**config.mk**
```make
export PLATFORM = ihp-sg13g2
export DESIGN_NAME = fdiv_seq
export DESIGN_NICKNAME = d
export VERILOG_FILES = /design/src/rtl/fdiv_seq.sv
export SDC_FILE = /design/constraint.sdc
export NUM_CORES = 1
export LEC_CHECK = 0
export ABC_CLOCK_PERIOD_IN_PS = 3500
export BUFFER_PORTS_ARGS = -buffer_cell sg13g2_buf_2
export CAP_MARGIN = 0
export CORE_ASPECT_RATIO = 1.25
export CORE_MARGIN = 35
export CORE_UTILIZATION = 45
export DETAILED_ROUTE_END_ITERATION = 10
export RECOVER_POWER = 100
export SYNTH_ARGS = -nofsm -noshare
export SYNTH_HDL_FRONTEND = slang
export SYNTH_SLANG_ARGS = --single-unit
```
**constraint.sdc**
```tcl
create_clock -name clk -period 3.5 [get_ports clk]
set_clock_uncertainty 0.15 [all_clocks]
set_input_delay 0.525 -clock clk [delete_from_list [all_inputs] [get_ports clk]]
set_output_delay 0.525 -clock clk [all_outputs]
set_load 0.05 [all_outputs]
```
**src/rtl/fdiv_seq.sv**
```systemverilog
// Purpose : sequential IEEE-754 single-precision divider (y = x1 / x2), restoring
//           radix-2 mantissa division, truncating normalisation, no NaN/Inf detection.
// Latency : 25 edges after the capture edge for normal operands; special operands
//           (zero/denormal exponent) resolve on the capture edge itself.
// Backpr. : in_ready only in IDLE; result held in DONE until out_ready, one op at a time.
//
// Ports:
//   clk       - sole clock, rising edge
//   rstn      - asynchronous active-low reset
//   x1, x2    - dividend / divisor, captured on in_valid && in_ready
//   in_valid  - operands present
//   in_ready  - block idle and able to accept operands
//   y         - quotient, stable while out_valid
//   out_valid - y holds a result
//   out_ready - consumer accepts y

module fdiv_seq (
    input  logic        clk,
    input  logic        rstn,
    input  logic [31:0] x1,
    input  logic [31:0] x2,
    input  logic        in_valid,
    output logic        in_ready,
    output logic [31:0] y,
    output logic        out_valid,
    input  logic        out_ready
);

    localparam logic [1:0] S_IDLE = 2'd0;
    localparam logic [1:0] S_DIV  = 2'd1;
    localparam logic [1:0] S_DONE = 2'd2;

    // ------------------------------------------------------------------
    // State
    // ------------------------------------------------------------------
    logic [1:0]  r_state;
    logic        r_sy;      // result sign, s1 ^ s2
    logic [7:0]  r_e1;      // captured dividend exponent
    logic [7:0]  r_e2;      // captured divisor exponent
    logic [22:0] r_m2;      // captured divisor mantissa (dividend mantissa lives in r_rem)
    logic [4:0]  r_cnt;     // index of the quotient bit produced this DIV cycle
    logic [24:0] r_rem;     // partial remainder, always < 2*mb
    logic [24:0] r_q;       // quotient, q[24] has weight 1
    logic [31:0] r_y;

    // ------------------------------------------------------------------
    // Capture-time special operand handling (works on live inputs)
    // ------------------------------------------------------------------
    logic        w_sy_in;
    logic        w_spec_in;
    logic [31:0] w_y_spec;

    assign w_sy_in   = x1[31] ^ x2[31];
    assign w_spec_in = (x1[30:23] == 8'd0) || (x2[30:23] == 8'd0);

    // A zero/denormal dividend wins over a zero/denormal divisor.
    always_comb begin
        w_y_spec = {w_sy_in, 31'd0};
        if (x1[30:23] != 8'd0) begin
            w_y_spec = {w_sy_in, 8'hFF, 23'd0};
        end
    end

    // ------------------------------------------------------------------
    // One restoring division step
    // ------------------------------------------------------------------
    logic [23:0] w_mb;
    logic        w_ge;
    logic [23:0] w_diff;
    logic [24:0] w_rem_nxt;
    logic [24:0] w_q_nxt;

    assign w_mb = {1'b1, r_m2};
    assign w_ge = (r_rem >= {1'b0, w_mb});
    // When rem >= mb the difference is below mb < 2^24, so 24 bits suffice.
    assign w_diff    = r_rem[23:0] - w_mb;
    assign w_rem_nxt = w_ge ? {w_diff, 1'b0} : {r_rem[23:0], 1'b0};
    assign w_q_nxt   = w_ge ? (r_q | (25'd1 << r_cnt)) : r_q;

    // ------------------------------------------------------------------
    // Normalisation of the final quotient (uses w_q_nxt so the last bit
    // produced on the cnt==0 cycle is included)
    // ------------------------------------------------------------------
    logic signed [9:0] w_ea_base;
    logic signed [9:0] w_ea;
    logic [22:0]       w_my;
    logic [31:0]       w_y_norm;

    // e1-e2 spans -254..254, plus bias up to 381: fits a 10-bit signed value.
    assign w_ea_base = $signed({2'b00, r_e1}) - $signed({2'b00, r_e2});
    assign w_ea      = w_ea_base + (w_q_nxt[24] ? 10'sd127 : 10'sd126);
    assign w_my      = w_q_nxt[24] ? w_q_nxt[23:1] : w_q_nxt[22:0];

    always_comb begin
        w_y_norm = {r_sy, w_ea[7:0], w_my};
        if (w_ea <= 10'sd0) begin
            w_y_norm = {r_sy, 31'd0};
        end else if (w_ea >= 10'sd255) begin
            w_y_norm = {r_sy, 8'hFF, 23'd0};
        end
    end

    // ------------------------------------------------------------------
    // FSM and datapath registers
    // ------------------------------------------------------------------
    always_ff @(posedge clk or negedge rstn) begin
        if (!rstn) begin
            r_state <= S_IDLE;
            r_sy    <= 1'b0;
            r_e1    <= 8'd0;
            r_e2    <= 8'd0;
            r_m2    <= 23'd0;
            r_cnt   <= 5'd0;
            r_rem   <= 25'd0;
            r_q     <= 25'd0;
            r_y     <= 32'd0;
        end else begin
            case (r_state)
                S_IDLE: begin
                    if (in_valid) begin
                        r_sy <= w_sy_in;
                        r_e1 <= x1[30:23];
                        r_e2 <= x2[30:23];
                        r_m2 <= x2[22:0];
                        if (w_spec_in) begin
                            r_y     <= w_y_spec;
                            r_state <= S_DONE;
                        end else begin
                            r_rem   <= {2'b01, x1[22:0]};
                            r_q     <= 25'd0;
                            r_cnt   <= 5'd24;
                            r_state <= S_DIV;
                        end
                    end
                end
                S_DIV: begin
                    r_rem <= w_rem_nxt;
                    r_q   <= w_q_nxt;
                    if (r_cnt == 5'd0) begin
                        r_y     <= w_y_norm;
                        r_state <= S_DONE;
                    end else begin
                        r_cnt <= r_cnt - 5'd1;
                    end
                end
                S_DONE: begin
                    // The handshake edge only returns to IDLE; in_ready is low
                    // here, so no new operand can be taken on the same edge.
                    if (out_ready) begin
                        r_state <= S_IDLE;
                    end
                end
                default: begin
                    r_state <= S_IDLE;
                end
            endcase
        end
    end

    assign in_ready  = (r_state == S_IDLE);
    assign out_valid = (r_state == S_DONE);
    assign y         = r_y;

endmodule
```
==> results by group, run 1 <==
Setup path
  – Critical Path, Cell by Cell: nor2b_1, a221oi_1, o21ai_1, nand3b_1, a221oi_1, nand3b_1, a21oi_2, buf_1, o21ai_1, a21o_2, a22oi_1, a221oi_1, buf_8, buf_2, a21o_1
  – Slowest CP cell: a221oi_1
  – Critical setup path kind: reg2reg
  – CP max stage delay: 0.37 ns
  – Worst Path Buf+Inv: 3
  – Critical Path AT: 3.24 ns
  – Worst setup SP type: flop
  – Top cell by count, worst path: a221oi_1
  – CP required: 3.60 ns
  – Worst setup EP type: flop
  – Worst-path fanout max: 8
  – Crit path max-delay family: compound AO/OA/AOI/OAI gates

Floorplan
  – Initial Utilization: 0.4626
  – Die height: 279.3 um
  – Num ports: 102
  – Tap Count: 0
  – Row count: 54
  – Area of the core: 0.03410 mm^2
  – Chip Width: 237.5 um
  – Die area: 0.06633 mm^2

Global routing
  – Initial antenna violation count: 0
  – GRT Total Usage: 0.06920
  – Vias in the first global route: 7979
  – Largest net degree at the start of global routing: 17
  – First-pass GRT wire length: 53340 um
  – Grt total ovfl: 0

Clock network
  – Hold-fix buffers, CTS: 0
  – Clock transition at the registers of the reported paths: 0.02 ns
  – Clk sink count: 129
  – Total CTS buffers: 49
  – Number of gates resized after cts: 0
  – H-tree depth: 5
  – CTS tree: done
  – Worst skew pair latency: 0.37 ns
  – Clock tree buffer depth: 3
  – Root buffer cell: buf_8
  – Post-CTS Setup Inserts: 0

Power
  – Power per cell area: 519.6 mW/mm^2
  – Net Sw Power: 0.003371 W
  – Switching Fraction: 0.3603
  – Worst VDD drop: 9937 uV
  – Internal power: 0.005983 W
  – Sequential group share of total power: 0.350
  – Clk network pwr share: 0.204
  – Pleak: 1098 nW
  – Comb power frac: 0.446

Logic synthesis
  – Largest cells by area after synthesis: dfrbpq_1 (40%), mux2_1 (7.9%), a21oi_1 (5.3%)
  – Post-synthesis cell area: 0.01577 mm^2
  – Seq cells post-synth: 129
  – YS warnings: 1
  – Seq/Total Area, Yosys: 0.4006
  – Synth area leader: dfrbpq_1
  – Yosys cell types: 38
  – Post-synth top area share: 0.4006
  – Synth Instances: 1068
  – Post-synth net total: 1136
  – Avg Cell Area, Syn: 14.77 um^2

Timing
  – Setup violators final: 0
  – Setup Total Neg Slack: 0 ns
  – RSZ-0062 raised after global routing: no
  – Worst slew margin: 0.8015
  – Max-fanout violation count: 1
  – Fin crit share: 0.8965
  – Tmin final: 3.138 ns
  – Max Fclk: 318.7 MHz
  – Final count of hold timing violations: 0
  – Worst slew pin tran: 0.4977 ns
  – Max-slew violations: 0

Finish
  – Fill cells: 2003
  – ANT cells: 0
  – Multi-input gate area: 0.008508 mm^2
  – Area added between synthesis and finish: 14.15%
  – NumNets Final: 1285
  – Cell area after layout: 0.01801 mm^2
  – Fraction of final layout cells sized beyond drive strength 1: 0.1061
  – Reg area: 0.006320 mm^2

Detailed routing
  – Wire per inst: 28.22 um
  – Drt drc: 0
  – Vias per std cell: 6.451
  – Final wirelength: 34320 um
  – Vias: 7845
  – Final ANT Viol Nets: 0
  – DRT iter0 DRCs: 346
  – DRT Pass-1 Iters: 5

Place
  – Post-detail-place hpwl: 27130 um
  – IO Port Bufs: 101
  – Area post-placement: 0.01657 mm^2
  – RePlAce Congestion: 0.5355

Outcome
  – Status: finished, violations left
  – Failing checks: fanout limit

Run
  – Max Cap Viol: 0

Worst hold path
  – Hold Crit Class: reg2reg
-- tightest hold or removal path, cell delays in order (launching register included) --
cell,delay (ns)
dfrbpq_1,0.18
a21oi_1,0.05
nor2_1,0.03
-- cells in the final DEF, fill, tap and decap left out --
cell,synthesis,layout
a21o_1,38,38
a21o_2,2,2
a21oi_1,93,93
a21oi_2,1,1
a221oi_1,22,22
a22oi_1,9,9
and2_1,47,47
and3_1,8,8
and4_1,4,4
and4_2,3,3
buf_1,68,114
buf_16,0,16
buf_2,6,66
buf_8,5,34
dfrbpq_1,129,129
inv_1,39,40
inv_2,1,1
mux2_1,69,69
mux2_2,3,3
nand2_1,89,89
nand2b_1,45,45
nand3_1,18,18
nand3b_1,10,10
nand4_1,11,11
nor2_1,105,105
nor2b_1,43,44
nor2b_2,2,1
nor3_1,25,25
nor3_2,1,1
nor4_1,13,13
o21ai_1,83,83
or2_1,5,5
or2_2,1,1
or3_1,9,9
or4_1,1,1
xnor2_1,36,36
xor2_1,20,20
-- metal layers --
layer / track usage / up-vias / wire [um]
Metal1: - / 4056 / -
Metal2: 0.1717 / 3601 / 17750
Metal4: 0.0003269 / 0 / 1071
Metal5: 0 / - / 0
Metal3: 0.1106 / 188 / 15500
-- synthesized netlist by cell type --
master / instances
buf_8: 5
or2_1: 5
mux2_2: 3
a22oi_1: 9
or2_2: 1
xor2_1: 20
nand3_1: 18
inv_2: 1
xnor2_1: 36
nand3b_1: 10
dlygate4sd2_1: 2
a21oi_1: 93
o21ai_1: 83
dfrbpq_1: 129
and2_1: 47
nor3_1: 25
a221oi_1: 22
and4_1: 4
nor3_2: 1
buf_2: 6
nand4_1: 11
a21o_1: 38
nand2b_1: 45
nor4_1: 13
and4_2: 3
buf_1: 68
a21o_2: 2
and3_1: 8
mux2_1: 69
or3_1: 9
nor2b_1: 43
nor2_1: 105
nand2_1: 89
inv_1: 39
buf_4: 2
a21oi_2: 1
or4_1: 1
nor2b_2: 2
-- power by group through the flow --
stage | Combinational (W) | Sequential, W | Clock [W]
3_5_place_dp | 0.00416 | 0.00329 | 0
4_1_cts | 0.00419 | 0.00328 | 0.00193
2_1_floorplan | 0.00331 | 0.00324 | 0
5_1_grt | 0.00462 | 0.00334 | 0.00200
6_report | 0.00417 | 0.00327 | 0.00191
3_3_place_gp | 0.00414 | 0.00327 | 0
-- through the flow --
| stage | setup slack (ns) | total power (W) | std cells | utilization | hold slack [ns] |
|---|---|---|---|---|---|
| floorplan | 1.081 | 0.006554 | 1068 | - | 0.1116 |
| global placement | 0.5431 | 0.007410 | 1166 | 0.4860 | 0.1266 |
| detailed placement | 0.4280 | 0.007449 | 1166 | 0.4860 | 0.1274 |
| CTS | 0.4113 | 0.009398 | 1216 | 0.5303 | 0.1340 |
| global route | 0.1277 | 0.009955 | 1216 | 0.5281 | 0.1230 |
| finish | 0.3624 | 0.009355 | 1216 | 0.5281 | 0.1352 |
-- kinds of logic after synthesis --
kind of cell	Yosys count	share of synthesized area
AO/OA/AOI/OAI	248	0.1610
XOR/XNOR	56	0.05153
buffers and inverters	123	0.05981
flip-flops	129	0.4006
multiplexers	72	0.08316
AND/OR/NAND/NOR	440	0.2439
-- flip-flops by register name (all words and copies together), names as in the netlist --
register	count
r_state	2
r_q	25
r_sy	1
r_cnt	5
y	32
r_m2	23
r_rem	25
r_e2	8
r_e1	8
-- worst paths after layout --
| path | startpoint | end | slack (ns) | cells after the start |
|---|---|---|---|---|
| worst max-delay path | r_m2[0]$_DFFE_PN0P_ | y[16]$_DFFE_PN0P_ | 0.36 | 15 |
| worst min-delay path | r_q[1]$_DFFE_PN0P_ | r_q[1]$_DFFE_PN0P_ | 0.14 | 2 |
| worst max register to register | r_m2[0]$_DFFE_PN0P_ | y[16]$_DFFE_PN0P_ | 0.36 | 15 |
| worst min register to register | r_q[1]$_DFFE_PN0P_ | r_q[1]$_DFFE_PN0P_ | 0.14 | 2 |
| max in group asynchronous | rstn | r_e1[5]$_DFFE_PN0P_ | 1.93 | 5 |
| min in group asynchronous | rstn | r_q[14]$_DFFE_PN0P_ | 0.33 | 1 |
-- cell type report --
cell class | count | area share
multi-input combinational | 816 | 0.4725
sequential | 129 | 0.3510
clock buffer | 49 | 0.08354
timing repair buffer | 181 | 0.08051
inverter | 40 | 0.01219
clock inverter | 1 | 0.0003023
Note: power is estimated with default switching activity, not from simulation.
==> inputs of run 2 (changes only) <==
Settings changed: PLACE_DENSITY set to 0.69.
==> results by group, run 2 (synthesis gave the netlist of run 1 again) <==
Place
  – Dpl ws: 0.5147 ns
  – IO Port Bufs: 101
  – Post-detail-place hpwl: 26910 um
  – Inst Count DP: 1164
  – RePlAce Congestion: 0.5141

Outcome
  – Failing checks: fanout limit
  – Status: finished, violations left

Worst hold path
  – Hold Crit Class: reg2reg

Power
  – Worst VDD drop: 6719 uV
  – Pleak: 1110 nW
  – Power per cell area: 518.2 mW/mm^2

Clock network
  – Hold-fix buffers, CTS: 0
  – CTS tree: done
  – Clock tree buffer depth: 3
  – Clock transition at the registers of the reported paths: 0.02 ns
  – Number of gates resized after cts: 0
  – Root buffer cell: buf_8
  – Post-CTS Setup Inserts: 0
  – Total CTS buffers: 49
  – H-tree depth: 5
  – Worst skew pair latency: 0.37 ns
  – Clk sink count: 129

Setup path
  – Worst setup SP type: flop
  – Worst setup EP type: flop
  – CP required: 3.59 ns
  – Worst-path fanout max: 8
  – Critical Path AT: 3.12 ns
  – Critical setup path kind: reg2reg

Detailed routing
  – DRT Pass-1 Iters: 4
  – DRT iter0 DRCs: 380
  – Final wirelength: 33940 um
  – Final ANT Viol Nets: 0
  – Vias: 7775
  – Wire per inst: 27.95 um
  – Drt drc: 0
  – Vias per std cell: 6.404

Global routing
  – First-pass GRT wire length: 52330 um
  – Vias in the first global route: 7771
  – Initial antenna violation count: 0
  – Grt total ovfl: 0
  – Largest net degree at the start of global routing: 17
  – GRT Total Usage: 0.06831

Floorplan
  – Area of the core: 0.03410 mm^2
  – Row count: 54
  – Die height: 279.3 um
  – Tap Count: 0
  – Chip Width: 237.5 um
  – Die area: 0.06633 mm^2
  – Initial Utilization: 0.4626
  – Num ports: 102

Timing
  – Fin crit share: 0.8633
  – Max Fclk: 330.9 MHz
  – Max-slew violations: 0
  – Worst slew pin tran: 0.4310 ns
  – RSZ-0062 raised after global routing: no
  – Tmin final: 3.022 ns
  – Setup violators final: 0
  – Setup Total Neg Slack: 0 ns
  – Final count of hold timing violations: 0
  – Max-fanout violation count: 1
  – Worst slew margin: 0.8281
  – Final setup margin: 0.4783 ns

Finish
  – NumNets Final: 1283
  – Fill cells: 1964
  – ANT cells: 0
  – Most common cell after layout, fill and taps aside: dfrbpq_1
  – Fraction of final layout cells sized beyond drive strength 1: 0.1046
  – Max reg flops: 32
  – Commonest non-fill, non-tap cells in the layout: dfrbpq_1 (129), buf_1 (113), nor2_1 (105), a21oi_1 (94), nand2_1 (89)
  – Finished Layout Cells: 1214
  – Area added between synthesis and finish: 13.92%

Run
  – Max Cap Viol: 0
[run 2: changes by cell type in the layout (fill, tap and decap cells not counted)]
| cell | change |
|---|---|
| a21oi_1 | +1 |
| a21oi_2 | -1 |
| buf_1 | -1 |
| buf_8 | -1 |
[run 2: path summary, 6_finish.rpt]
path | from | slack [ns] | cells after the start | to
max | r_m2[0]$_DFFE_PN0P_ | 0.48 | 15 | y[13]$_DFFE_PN0P_
min | y[31]$_DFFE_PN0P_ | 0.13 | 2 | y[31]$_DFFE_PN0P_
max reg2reg | r_m2[0]$_DFFE_PN0P_ | 0.48 | 15 | y[13]$_DFFE_PN0P_
min reg2reg | y[31]$_DFFE_PN0P_ | 0.13 | 2 | y[31]$_DFFE_PN0P_
max in group asynchronous | rstn | 1.90 | 5 | r_q[20]$_DFFE_PN0P_
min in group asynchronous | rstn | 0.37 | 1 | r_m2[1]$_DFFE_PN0P_
[run 2: per-stage QoR]
step	total power, W	instance area, um^2	utilization	hold WS [ns]
floorplan	0.006554	15770	-	0.1116
global placement	0.007365	16530	0.4849	0.1221
detailed placement	0.007414	16530	0.4849	0.1272
CTS	0.009369	18040	0.5292	0.1337
global route	0.009924	17970	0.5270	0.1413
finish	0.009313	17970	0.5270	0.1308
[run 2: layout make-up]
cell class	instances	area, um^2	share of cell area
inverters	40	219.5	0.01222
multi-input cells	816	8502	0.4731
clock inverters	1	5.443	0.0003029
repair buffers	179	1419	0.07896
clock buffers	49	1504	0.08370
flip-flops and latches	129	6320	0.3517
[run 2: worst max-delay path: stages (launching register included)]
cell,delay [ns]
dfrbpq_1,0.19
nor2b_1,0.16
a221oi_1,0.15
o21ai_1,0.23
nand3b_1,0.13
a221oi_1,0.30
nand3b_1,0.17
a21oi_1,0.13
buf_1,0.18
o21ai_1,0.21
a21o_2,0.13
a22oi_1,0.07
a221oi_1,0.16
buf_1,0.19
buf_1,0.20
a21o_1,0.15
[run 2: layer usage]
layer	global-route usage	up-vias	wire length (um)
Metal3	0.1068	171	15010
Metal2	0.1723	3539	17850
Metal5	0	-	19
Metal4	0.0004577	2	1053
Metal1	-	4063	-
[run 2: power breakdown]
part | switching [W] | internal [W]
registers | 0.000398 | 0.00287
clock network | 0.000564 | 0.00135
logic | 0.00239 | 0.00173
